[config.mk]
export PLATFORM = ihp-sg13g2
export DESIGN_NAME = alu_instr_sequencer
export DESIGN_NICKNAME = d
export VERILOG_FILES = /design/src/rtl/alu_instr_sequencer.sv
export SDC_FILE = /design/constraint.sdc
export NUM_CORES = 1
export LEC_CHECK = 0
export ABC_AREA = 1
export BUFFER_PORTS_ARGS = -buffer_cell sg13g2_buf_2
export CORE_MARGIN = 20
export CORE_UTILIZATION = 45
export CTS_BUF_LIST = sg13g2_buf_16
export DETAILED_ROUTE_END_ITERATION = 16
export PLACE_DENSITY = 0.79
export SYNTH_ARGS = -nofsm -noshare
export SYNTH_HDL_FRONTEND = slang
export SYNTH_SLANG_ARGS = --single-unit
[constraint.sdc]
create_clock -name clk -period 1 [get_ports clk]
set_input_delay 0.1 -clock clk [delete_from_list [all_inputs] [get_ports clk]]
set_output_delay 0.1 -clock clk [all_outputs]
set_load 0.02 [all_outputs]
[src/rtl/alu_instr_sequencer.sv]
// alu_instr_sequencer
//   Moore control sequencer for register-register ALU instructions. Walks the
//   datapath through fetch (T0..T2), operand read (T3..T4) and writeback
//   (T5, or T5M/T6M for multiply/divide with HI/LO results), raising the
//   bus-drive, load, memory and ALU-opcode strobes for each state.
//
//   Optional feature macro: SEQ_MEM_WAIT_EN
//     defined   -> T1 holds (in a wait state) until mem_rdy=1
//     undefined -> T1 lasts one cycle, mem_rdy is ignored
//
// Ports
//   clk          clock
//   clr          synchronous active-high reset
//   start        begin one instruction (sampled only in IDLE)
//   mem_rdy      memory read complete (used only with SEQ_MEM_WAIT_EN)
//   ir_q         IR contents, valid from T3 onward
//   busy         high in every state except IDLE
//   done         one-cycle pulse in the final writeback state
//   PCout..LOin  single-bit datapath strobes
//   reg_out      one-hot register bus-drive select
//   reg_in       one-hot register load select
//   ALU_Control  ALU opcode (holds its last driven value)
module alu_instr_sequencer #(
  parameter int REG_AW = 4,
  parameter int OP_W   = 5,
  parameter int IR_W   = 32,
  parameter int INC_OP = 12,
  parameter int MUL_OP = 15,
  parameter int DIV_OP = 16,
  localparam int NUM_REGS = 2**REG_AW
) (
  input  logic                clk,
  input  logic                clr,
  input  logic                start,
  input  logic                mem_rdy,
  input  logic [IR_W-1:0]     ir_q,
  output logic                busy,
  output logic                done,
  output logic                PCout,
  output logic                MARin,
  output logic                Zin,
  output logic                PCin,
  output logic                Read,
  output logic                MDRin,
  output logic                MDRout,
  output logic                IRin,
  output logic                Yin,
  output logic                Zlowout,
  output logic                Zhighout,
  output logic                HIin,
  output logic                LOin,
  output logic [NUM_REGS-1:0] reg_out,
  output logic [NUM_REGS-1:0] reg_in,
  output logic [OP_W-1:0]     ALU_Control
);

  // Field positions: opcode on top, then Ra, Rb, Rc in consecutive fields.
  localparam int RA_MSB = IR_W - OP_W - 1;
  localparam int RB_MSB = RA_MSB - REG_AW;
  localparam int RC_MSB = RB_MSB - REG_AW;
  localparam logic [NUM_REGS-1:0] ONE_HOT0 = NUM_REGS'(1);

  // T1W is the memory-wait continuation of T1: same Read/MDRin, but the
  // PC update strobes are not repeated.
  typedef enum logic [3:0] {
    S_IDLE = 4'd0,
    S_T0   = 4'd1,
    S_T1   = 4'd2,
    S_T1W  = 4'd3,
    S_T2   = 4'd4,
    S_T3   = 4'd5,
    S_T4   = 4'd6,
    S_T5   = 4'd7,
    S_T5M  = 4'd8,
    S_T6M  = 4'd9
  } state_t;

  state_t               state;
  state_t               state_nxt;
  logic [OP_W-1:0]      op_r;
  logic [REG_AW-1:0]    ra_r;
  logic [REG_AW-1:0]    rb_r;
  logic [REG_AW-1:0]    rc_r;
  logic [OP_W-1:0]      alu_r;
  logic                 is_muldiv;
  logic                 unused_inputs;

  // Low IR bits beyond the register fields are not part of this format.
  assign unused_inputs = ^{ir_q, mem_rdy};

  assign is_muldiv = (op_r == OP_W'(MUL_OP)) || (op_r == OP_W'(DIV_OP));

  // State register and instruction fields captured on the T2->T3 edge.
  always_ff @(posedge clk) begin
    if (clr) begin
      state <= S_IDLE;
      op_r  <= '0;
      ra_r  <= '0;
      rb_r  <= '0;
      rc_r  <= '0;
    end else begin
      state <= state_nxt;
      if (state == S_T2) begin
        op_r <= ir_q[IR_W-1 -: OP_W];
        ra_r <= ir_q[RA_MSB -: REG_AW];
        rb_r <= ir_q[RB_MSB -: REG_AW];
        rc_r <= ir_q[RC_MSB -: REG_AW];
      end
    end
  end

  // ALU opcode register: loaded when entering T0 or T4, held otherwise.
  always_ff @(posedge clk) begin
    if (clr) begin
      alu_r <= '0;
    end else if (state_nxt == S_T0) begin
      alu_r <= OP_W'(INC_OP);
    end else if (state_nxt == S_T4) begin
      alu_r <= op_r;
    end else begin
      alu_r <= alu_r;
    end
  end

  // Next-state logic.
  always_comb begin
    state_nxt = state;
    case (state)
      S_IDLE: begin
        if (start) state_nxt = S_T0;
        else       state_nxt = S_IDLE;
      end
      S_T0: state_nxt = S_T1;
`ifdef SEQ_MEM_WAIT_EN
      S_T1: begin
        if (mem_rdy) state_nxt = S_T2;
        else         state_nxt = S_T1W;
      end
      S_T1W: begin
        if (mem_rdy) state_nxt = S_T2;
        else         state_nxt = S_T1W;
      end
`else
      S_T1: state_nxt = S_T2;
`endif
      S_T2: state_nxt = S_T3;
      S_T3: state_nxt = S_T4;
      S_T4: begin
        if (is_muldiv) state_nxt = S_T5M;
        else           state_nxt = S_T5;
      end
      S_T5:    state_nxt = S_IDLE;
      S_T5M:   state_nxt = S_T6M;
      S_T6M:   state_nxt = S_IDLE;
      default: state_nxt = S_IDLE;
    endcase
  end

  // Output decode from the state register only.
  always_comb begin
    busy     = 1'b1;
    done     = 1'b0;
    PCout    = 1'b0;
    MARin    = 1'b0;
    Zin      = 1'b0;
    PCin     = 1'b0;
    Read     = 1'b0;
    MDRin    = 1'b0;
    MDRout   = 1'b0;
    IRin     = 1'b0;
    Yin      = 1'b0;
    Zlowout  = 1'b0;
    Zhighout = 1'b0;
    HIin     = 1'b0;
    LOin     = 1'b0;
    reg_out  = '0;
    reg_in   = '0;
    case (state)
      S_IDLE: busy = 1'b0;
      S_T0: begin
        PCout = 1'b1;
        MARin = 1'b1;
        Zin   = 1'b1;
      end
      S_T1: begin
        Zlowout = 1'b1;
        PCin    = 1'b1;
        Read    = 1'b1;
        MDRin   = 1'b1;
      end
      S_T1W: begin
        Read  = 1'b1;
        MDRin = 1'b1;
      end
      S_T2: begin
        MDRout = 1'b1;
        IRin   = 1'b1;
      end
      S_T3: begin
        reg_out = ONE_HOT0 << rb_r;
        Yin     = 1'b1;
      end
      S_T4: begin
        reg_out = ONE_HOT0 << rc_r;
        Zin     = 1'b1;
      end
      S_T5: begin
        Zlowout = 1'b1;
        reg_in  = ONE_HOT0 << ra_r;
        done    = 1'b1;
      end
      S_T5M: begin
        Zlowout = 1'b1;
        LOin    = 1'b1;
      end
      S_T6M: begin
        Zhighout = 1'b1;
        HIin     = 1'b1;
        done     = 1'b1;
      end
      default: busy = 1'b0;
    endcase
  end

  assign ALU_Control = alu_r;

endmodule

==> reports/qor.csv, run 1 <==
metric,value,unit
hold crit path type,input pin to flip-flop,
antenna violations before repair,0,
Initial DRC Count,151,
die width,122.0,microns
remaining antenna violation count,0,
post-synthesis mux area share,0,%
reg2reg start,state[2],
row count,20,
"Hold-fix buffers, CTS",0,
Slew Limit Fails,0,
Vert. Die Dim,122.0,microns
GR Overflow Total,0,
critical path class,flip-flop to output pin,
Worst Setup End Kind,output pin,
largest family of logic cells by synthesized area,simple AND/OR/NAND/NOR gates,
worst r2r path cells,9,
# setup viols final,63,
Yosys Warn Count,1,
full die area,14870,sq um
# Max-Cap Violations,0,
RSZ-0062 raised after global routing,yes,
Unique masters post-synth,25,
IO Pins,88,
placed insts,341,
Setup WS post-layout,-0.3631,ns
Worst IR Drop VDD,7.093,mV
Max clock buf depth,2,
max frequency,733.6,MHz
# DRC,0,
Synth-to-Final Area Change,78.45,%
Min-Delay Startpoint,clr,
relative slew slack,89.57,%
register area share after synthesis,42.14,%
Pre-antenna DRT Iters,4,
vias,2156,
wire length on Metal2,5.607,mm
CP startpoint kind,flip-flop,
number of buffers created by CTS,5,
Pwr per Cell Area,576.0,nW/um^2
WL/cell,27.25,microns
Total GRT Usage,7.689,%
status,"finished, violations left",
multi-input logic area,1691,sq um
first-pass GRT wire length,12.56,mm
share of layout cells above drive strength 1,48.25,%
WP data arrival,1.26,ns
Metal4 Wirelength,636,microns
H-tree Lvls,2,
synthesized area,3023,sq um
Pleak,113.2,nW
crit-path max cell delay,0.24,ns
worst skew pair latency,0.14,ns
Yosys reg bits,26,
Vias/cell,5.811,
Mapped Cells,221,
Post-Route WL,10.11,mm
violated checks,setup timing,
IO buf count,71,
FF/Latch Area,1281,sq um
complex-gate fraction of the synthesized area,14.59,%
routed length on Metal3,3.830,mm
largest fanout on the critical path,6,
# clock sinks,26,
XOR/XNOR share of the synthesized area,0,%
pins over their fanout limit,0,
CP cell instances,inv_4 -> nor4_2 -> buf_1 -> nand2_2 -> buf_8 -> nor4_2 -> buf_2,
detailed placement HPWL,6.053,mm
post-route minimum period,1.363,ns
Hold WS,0.1488,ns
final period utilization,136.3,%
clk_skew,0.003875,ns
most frequent CP cell,nor4_2,
vias in the first global route,1925,
fillers,187,
CTS tree,built,
"Req. time, crit path",0.90,ns
slowest cell on the critical path,dfrbpq_2,
clk root buf,buf_16,
Slew @ Worst Pin,0.2616,ns
final hold viol count,0,
simple-gate share of the synthesized area,31.45,%
CP Launch Point,state[1],
Hold Path Depth,2,
"Top FF cell, synth",dfrbpq_1,
largest net degree at the start of global routing,9,
dpl ws,-0.2139,ns
clk slew on worst S/H paths,0.02,ns
syn avg cell area,13.68,sq um
GP Congestion,0.5158,
Final Non-Filler Cells,371,
Starting Density,49.00,%
nets,407,
# Taps,0,
Antenna Cells,0,
CORE AREA,6169,sq um
[timing repair]
item | in CTS | in global routing
pin swaps | 11 | 26
setup buffers | 15 | 13
gates resized for setup | 51 | 53
setup endpoints to repair | 67 | 67
[cell usage after synthesis (all sizes together), types with 3 or more instances]
| master | count | share of area (%) |
|---|---|---|
| nand4 | 9 | 3.2 |
| o21ai | 17 | 5.1 |
| nand3 | 12 | 3.6 |
| inv | 30 | 6.4 |
| nor2b | 16 | 4.8 |
| nand2 | 31 | 7.9 |
| buf | 14 | 5.2 |
| nor2 | 11 | 3.1 |
| nor3 | 3 | 0.90 |
| a21oi | 31 | 9.5 |
| nor4 | 17 | 6.8 |
| dfrbpq | 26 | 42 |
[logic make-up (layout without fill, tap and decap cells)]
kind of cell / after synthesis / in the layout
compound gates: 48 / 48
buf+inv: 44 / 169
flops: 26 / 26
other cells: 1 / 26
simple gates: 102 / 102
[worst paths after layout]
path	end	slack, ns
setup / recovery	reg_in[5]	-0.36
hold / removal	state[1]	0.15
setup reg to reg	op_r[0]	-0.14
hold reg to reg	ALU_Control[4]	0.30
[flip-flops by register name, summed over array words and instances (netlist names)]
name and count:
rc_r 4, ALU_Control 5, ra_r 4, rb_r 4
state 4, op_r 5
[metrics by stage]
stage	cell area [sq um]	setup TNS, ns	utilization (%)	total power [W]
after floorplan	3273	-1.189	-	0.001745
after global placement	4072	-3.328	66.00	0.001858
after detailed placement	4079	-5.108	66.12	0.001872
after CTS	4786	-8.505	77.59	0.002951
after global routing	5394	-17.45	87.44	0.003184
final	5394	-12.77	87.44	0.003107
[power breakdown]
part	total (W)	internal [W]	switching (W)
Clock	0.00105	0.000734	0.000319
Combinational	0.000526	0.000243	0.000283
Sequential	0.00153	0.00150	0.0000319
[final cells by class]
cell class	count	share of cell area, %
multi-input combinational	150	31.35
inverter	30	4.003
clock inverter	2	0.2018
clock buffer	5	4.205
timing repair buffer	132	33.00
tie	26	3.498
sequential	26	23.75
[critical path: cells and delay by family (launching register included)]
kind                   cells  cell delay [ns]
DFF                        1             0.24
buffers and inverters      4             0.45
and+or+nand+nor            3             0.44
[cells in the final DEF, fill, tap and decap left out]
| cell | netlist | routed |
|---|---|---|
| inv_1 | 26 | 23 |
| and2_2 | 0 | 1 |
| dfrbpq_1 | 26 | 22 |
| nor2_2 | 4 | 10 |
| tiehi | 1 | 26 |
| nor4_2 | 2 | 17 |
| dfrbpq_2 | 0 | 4 |
| nor2b_2 | 0 | 16 |
| o21ai_1 | 17 | 17 |
| nand2b_1 | 1 | 1 |
| nor3_2 | 0 | 1 |
| nor2_1 | 7 | 1 |
| buf_2 | 1 | 64 |
| buf_16 | 0 | 12 |
| inv_2 | 0 | 3 |
| nand2_2 | 4 | 14 |
| or3_1 | 1 | 1 |
| buf_4 | 3 | 2 |
| nand4_1 | 9 | 9 |
| a21oi_2 | 1 | 3 |
| buf_8 | 2 | 26 |
| a21oi_1 | 30 | 28 |
| nand3_1 | 12 | 12 |
| inv_8 | 1 | 2 |
| inv_4 | 3 | 4 |
| buf_1 | 8 | 33 |
| nor3_1 | 3 | 2 |
| nand2_1 | 27 | 17 |
[routing by layer]
| metal | GRT usage [%] | share of wire (%) |
|---|---|---|
| Metal2 | 20.85 | 55 |
| Metal3 | 11.11 | 38 |
| Metal4 | 0 | 6.3 |
| Metal5 | 0 | 0.34 |
No activity file was read; power rests on OpenSTA's default activity.
==> run 2: changes to the inputs <==
--- a/config.mk
+++ b/config.mk
@@ -8,4 +8,5 @@
 export ABC_AREA = 1
 export BUFFER_PORTS_ARGS = -buffer_cell sg13g2_buf_2
+export CAP_MARGIN = 20
 export CORE_MARGIN = 20
 export CORE_UTILIZATION = 45
==> constraint.sdc (replaced) <==
create_clock -name clk -period 1 [get_ports clk]
set_input_delay 0.1 -clock clk [delete_from_list [all_inputs] [get_ports clk]]
set_output_delay 0.1 -clock clk [all_outputs]
set_load 0.05 [all_outputs]
==> run 2 against run 1 <==
  * Worst hold slack got worse by 0.0092 ns
  * Maximum frequency is 5.1% lower
  * Combinational power is 8.4% higher
  * The run still ends with setup timing unresolved
==> reports/qor.csv, run 2 (synthesized netlist as in run 1, its figures left out) <==
metric,value,unit
Worst Setup End Kind,output pin,
vias in the first global route,1955,
die width,122.0,microns
# Taps,0,
switching share of power,21.54,%
placed insts,340,
Post-Route WL,10.23,mm
Hold Path Depth,2,
largest net degree at the start of global routing,9,
worst skew pair latency,0.14,ns
Pre-antenna DRT Iters,4,
largest fanout on the critical path,8,
Antenna Cells,0,
Final Non-Filler Cells,362,
Min-Delay Startpoint,clr,
remaining antenna violation count,0,
crit-path max cell delay,0.20,ns
sequential share of power,48.6,%
Vert. Die Dim,122.0,microns
post-route design area,5545,sq um
Setup WS post-layout,-0.4360,ns
critical path class,flip-flop to output pin,
share of layout cells above drive strength 1,48.07,%
final hold viol count,0,
full die area,14870,sq um
reg2reg start,state[2],
Slew @ Worst Pin,0.2777,ns
"Req. time, crit path",0.90,ns
P_int,0.002465,W
nets,398,
GP Congestion,0.5529,
detailed placement HPWL,5.964,mm
WL/cell,28.27,microns
first-pass GRT wire length,12.98,mm
slowest cell on the critical path,nor2b_2,
# Max-Cap Violations,0,
IO Pins,88,
status,"finished, violations left",
Finished Core Util,89.88,%
Total Power,0.003142,W
final period utilization,143.6,%
GR Overflow Total,0,
Max clock buf depth,2,
Synth-to-Final Area Change,83.43,%
CP Launch Point,state[2],
most frequent CP cell,nor2_2,
violated checks,setup timing,
"commonest non-fill, non-tap cells in the layout","45 x buf_8, 37 x buf_2, 26 x tiehi, 26 x a21oi_1, 25 x buf_1",
CP cell instances,inv_4 -> nor2_2 -> nand3_1 -> buf_2 -> inv_2 -> nor2_2 -> a21oi_2 -> nor2b_2 -> buf_8,
H-tree Lvls,2,
CTS tree,built,
pins over their fanout limit,0,
antenna violations before repair,0,
WP data arrival,1.34,ns
switching pwr,0.0006768,W
Placed Area,4284,sq um
fillers,152,
Worst Hold Endpoint,ALU_Control[3],
clk slew on worst S/H paths,0.02,ns
row count,20,
worst r2r path cells,11,
Vias/cell,5.953,
Starting Density,49.00,%
# DRC,0,
Pwr per Cell Area,566.7,nW/um^2
vias,2155,
"commonest non-fill, non-tap cell in the layout",buf_8,
Clk network pwr share,33.3,%
post-route minimum period,1.436,ns
RSZ-0062 raised after global routing,yes,
Worst IR Drop VDD,11.87,mV
# setup viols final,64,
combinational group share of total power,18.1,%
IO buf count,71,
CP startpoint kind,flip-flop,
CORE AREA,6169,sq um
clk root buf,buf_16,
dpl ws,-0.1576,ns
clk_skew,0.002826,ns
Total GRT Usage,8.084,%
"Hold-fix buffers, CTS",0,
R2R setup slack,-0.17,ns
relative slew slack,88.92,%
RR Endpoint,state[0],
number of buffers created by CTS,5,
# clock sinks,26,
Pleak,118.0,nW
Initial DRC Count,220,
Slew Limit Fails,0,
hold crit path type,input pin to flip-flop,
max frequency,696.4,MHz
==> run 2: per-layer routing <==
| layer | wire [microns] | track usage [%] | vias to the layer above |
|---|---|---|---|
| Metal2 | 5601 | 21.89 | 1014 |
| Metal3 | 3812 | 11.50 | 119 |
| Metal5 | 0 | 0 | - |
| Metal4 | 819 | 0.2602 | 0 |
| Metal1 | - | - | 1022 |
==> run 2: layout make-up <==
class,count,area (sq um),area share [%]
Clock buffer,5,226.8,4.090
Clock inverter,2,10.89,0.1963
Inverter,30,221.4,3.992
Multi-Input combinational cell,150,1682,30.33
Sequential cell,26,1281,23.10
Tie cell,26,188.7,3.403
Timing Repair Buffer,123,1934,34.88
==> run 2: critical path: cells and delay by family (launching register included) <==
kind / cells / cell delay (ns)
AND/OR/NAND/NOR: 4 / 0.51
flip-flops: 1 / 0.19
buffers and inverters: 4 / 0.32
AO/OA/AOI/OAI: 1 / 0.18
==> run 2: how the worst max path moves through the flow <==
stage	end	slack, ns	depth (start not counted)
2_1_floorplan	reg_in[0]	-0.18	5
6_report	reg_out[13]	-0.44	9
3_5_place_dp	reg_out[6]	-0.16	9
5_1_grt	reg_out[14]	-0.50	9
4_1_cts	reg_out[6]	-0.29	8
3_3_place_gp	reg_out[12]	-0.11	8
==> run 2: timing repair <==
item	in CTS	in global routing
setup endpoints to repair	62	71
setup buffers	13	15
pin swaps	8	10
gates resized for setup	71	58
==> run 2: per-stage QoR <==
| step | TNS (ns) | hold WS, ns |
|---|---|---|
| 3_3_place_gp | -2.502 | 0.2777 |
| 3_5_place_dp | -3.807 | 0.2765 |
| 4_1_cts | -9.338 | 0.1276 |
| 2_1_floorplan | -4.303 | 0.1527 |
| 5_1_grt | -18.84 | 0.1366 |
| 6_report | -15.19 | 0.1397 |
==> run 2: power groups by stage <==
| stage | Clock (W) | Combinational, W | Sequential, W |
|---|---|---|---|
| after CTS | 0.00104 | 0.000433 | 0.00152 |
| final | 0.00105 | 0.000570 | 0.00153 |
| after floorplan | 0 | 0.000275 | 0.00154 |
| after detailed placement | 0 | 0.000402 | 0.00153 |
| after global placement | 0 | 0.000393 | 0.00153 |
| after global routing | 0.00109 | 0.000603 | 0.00153 |
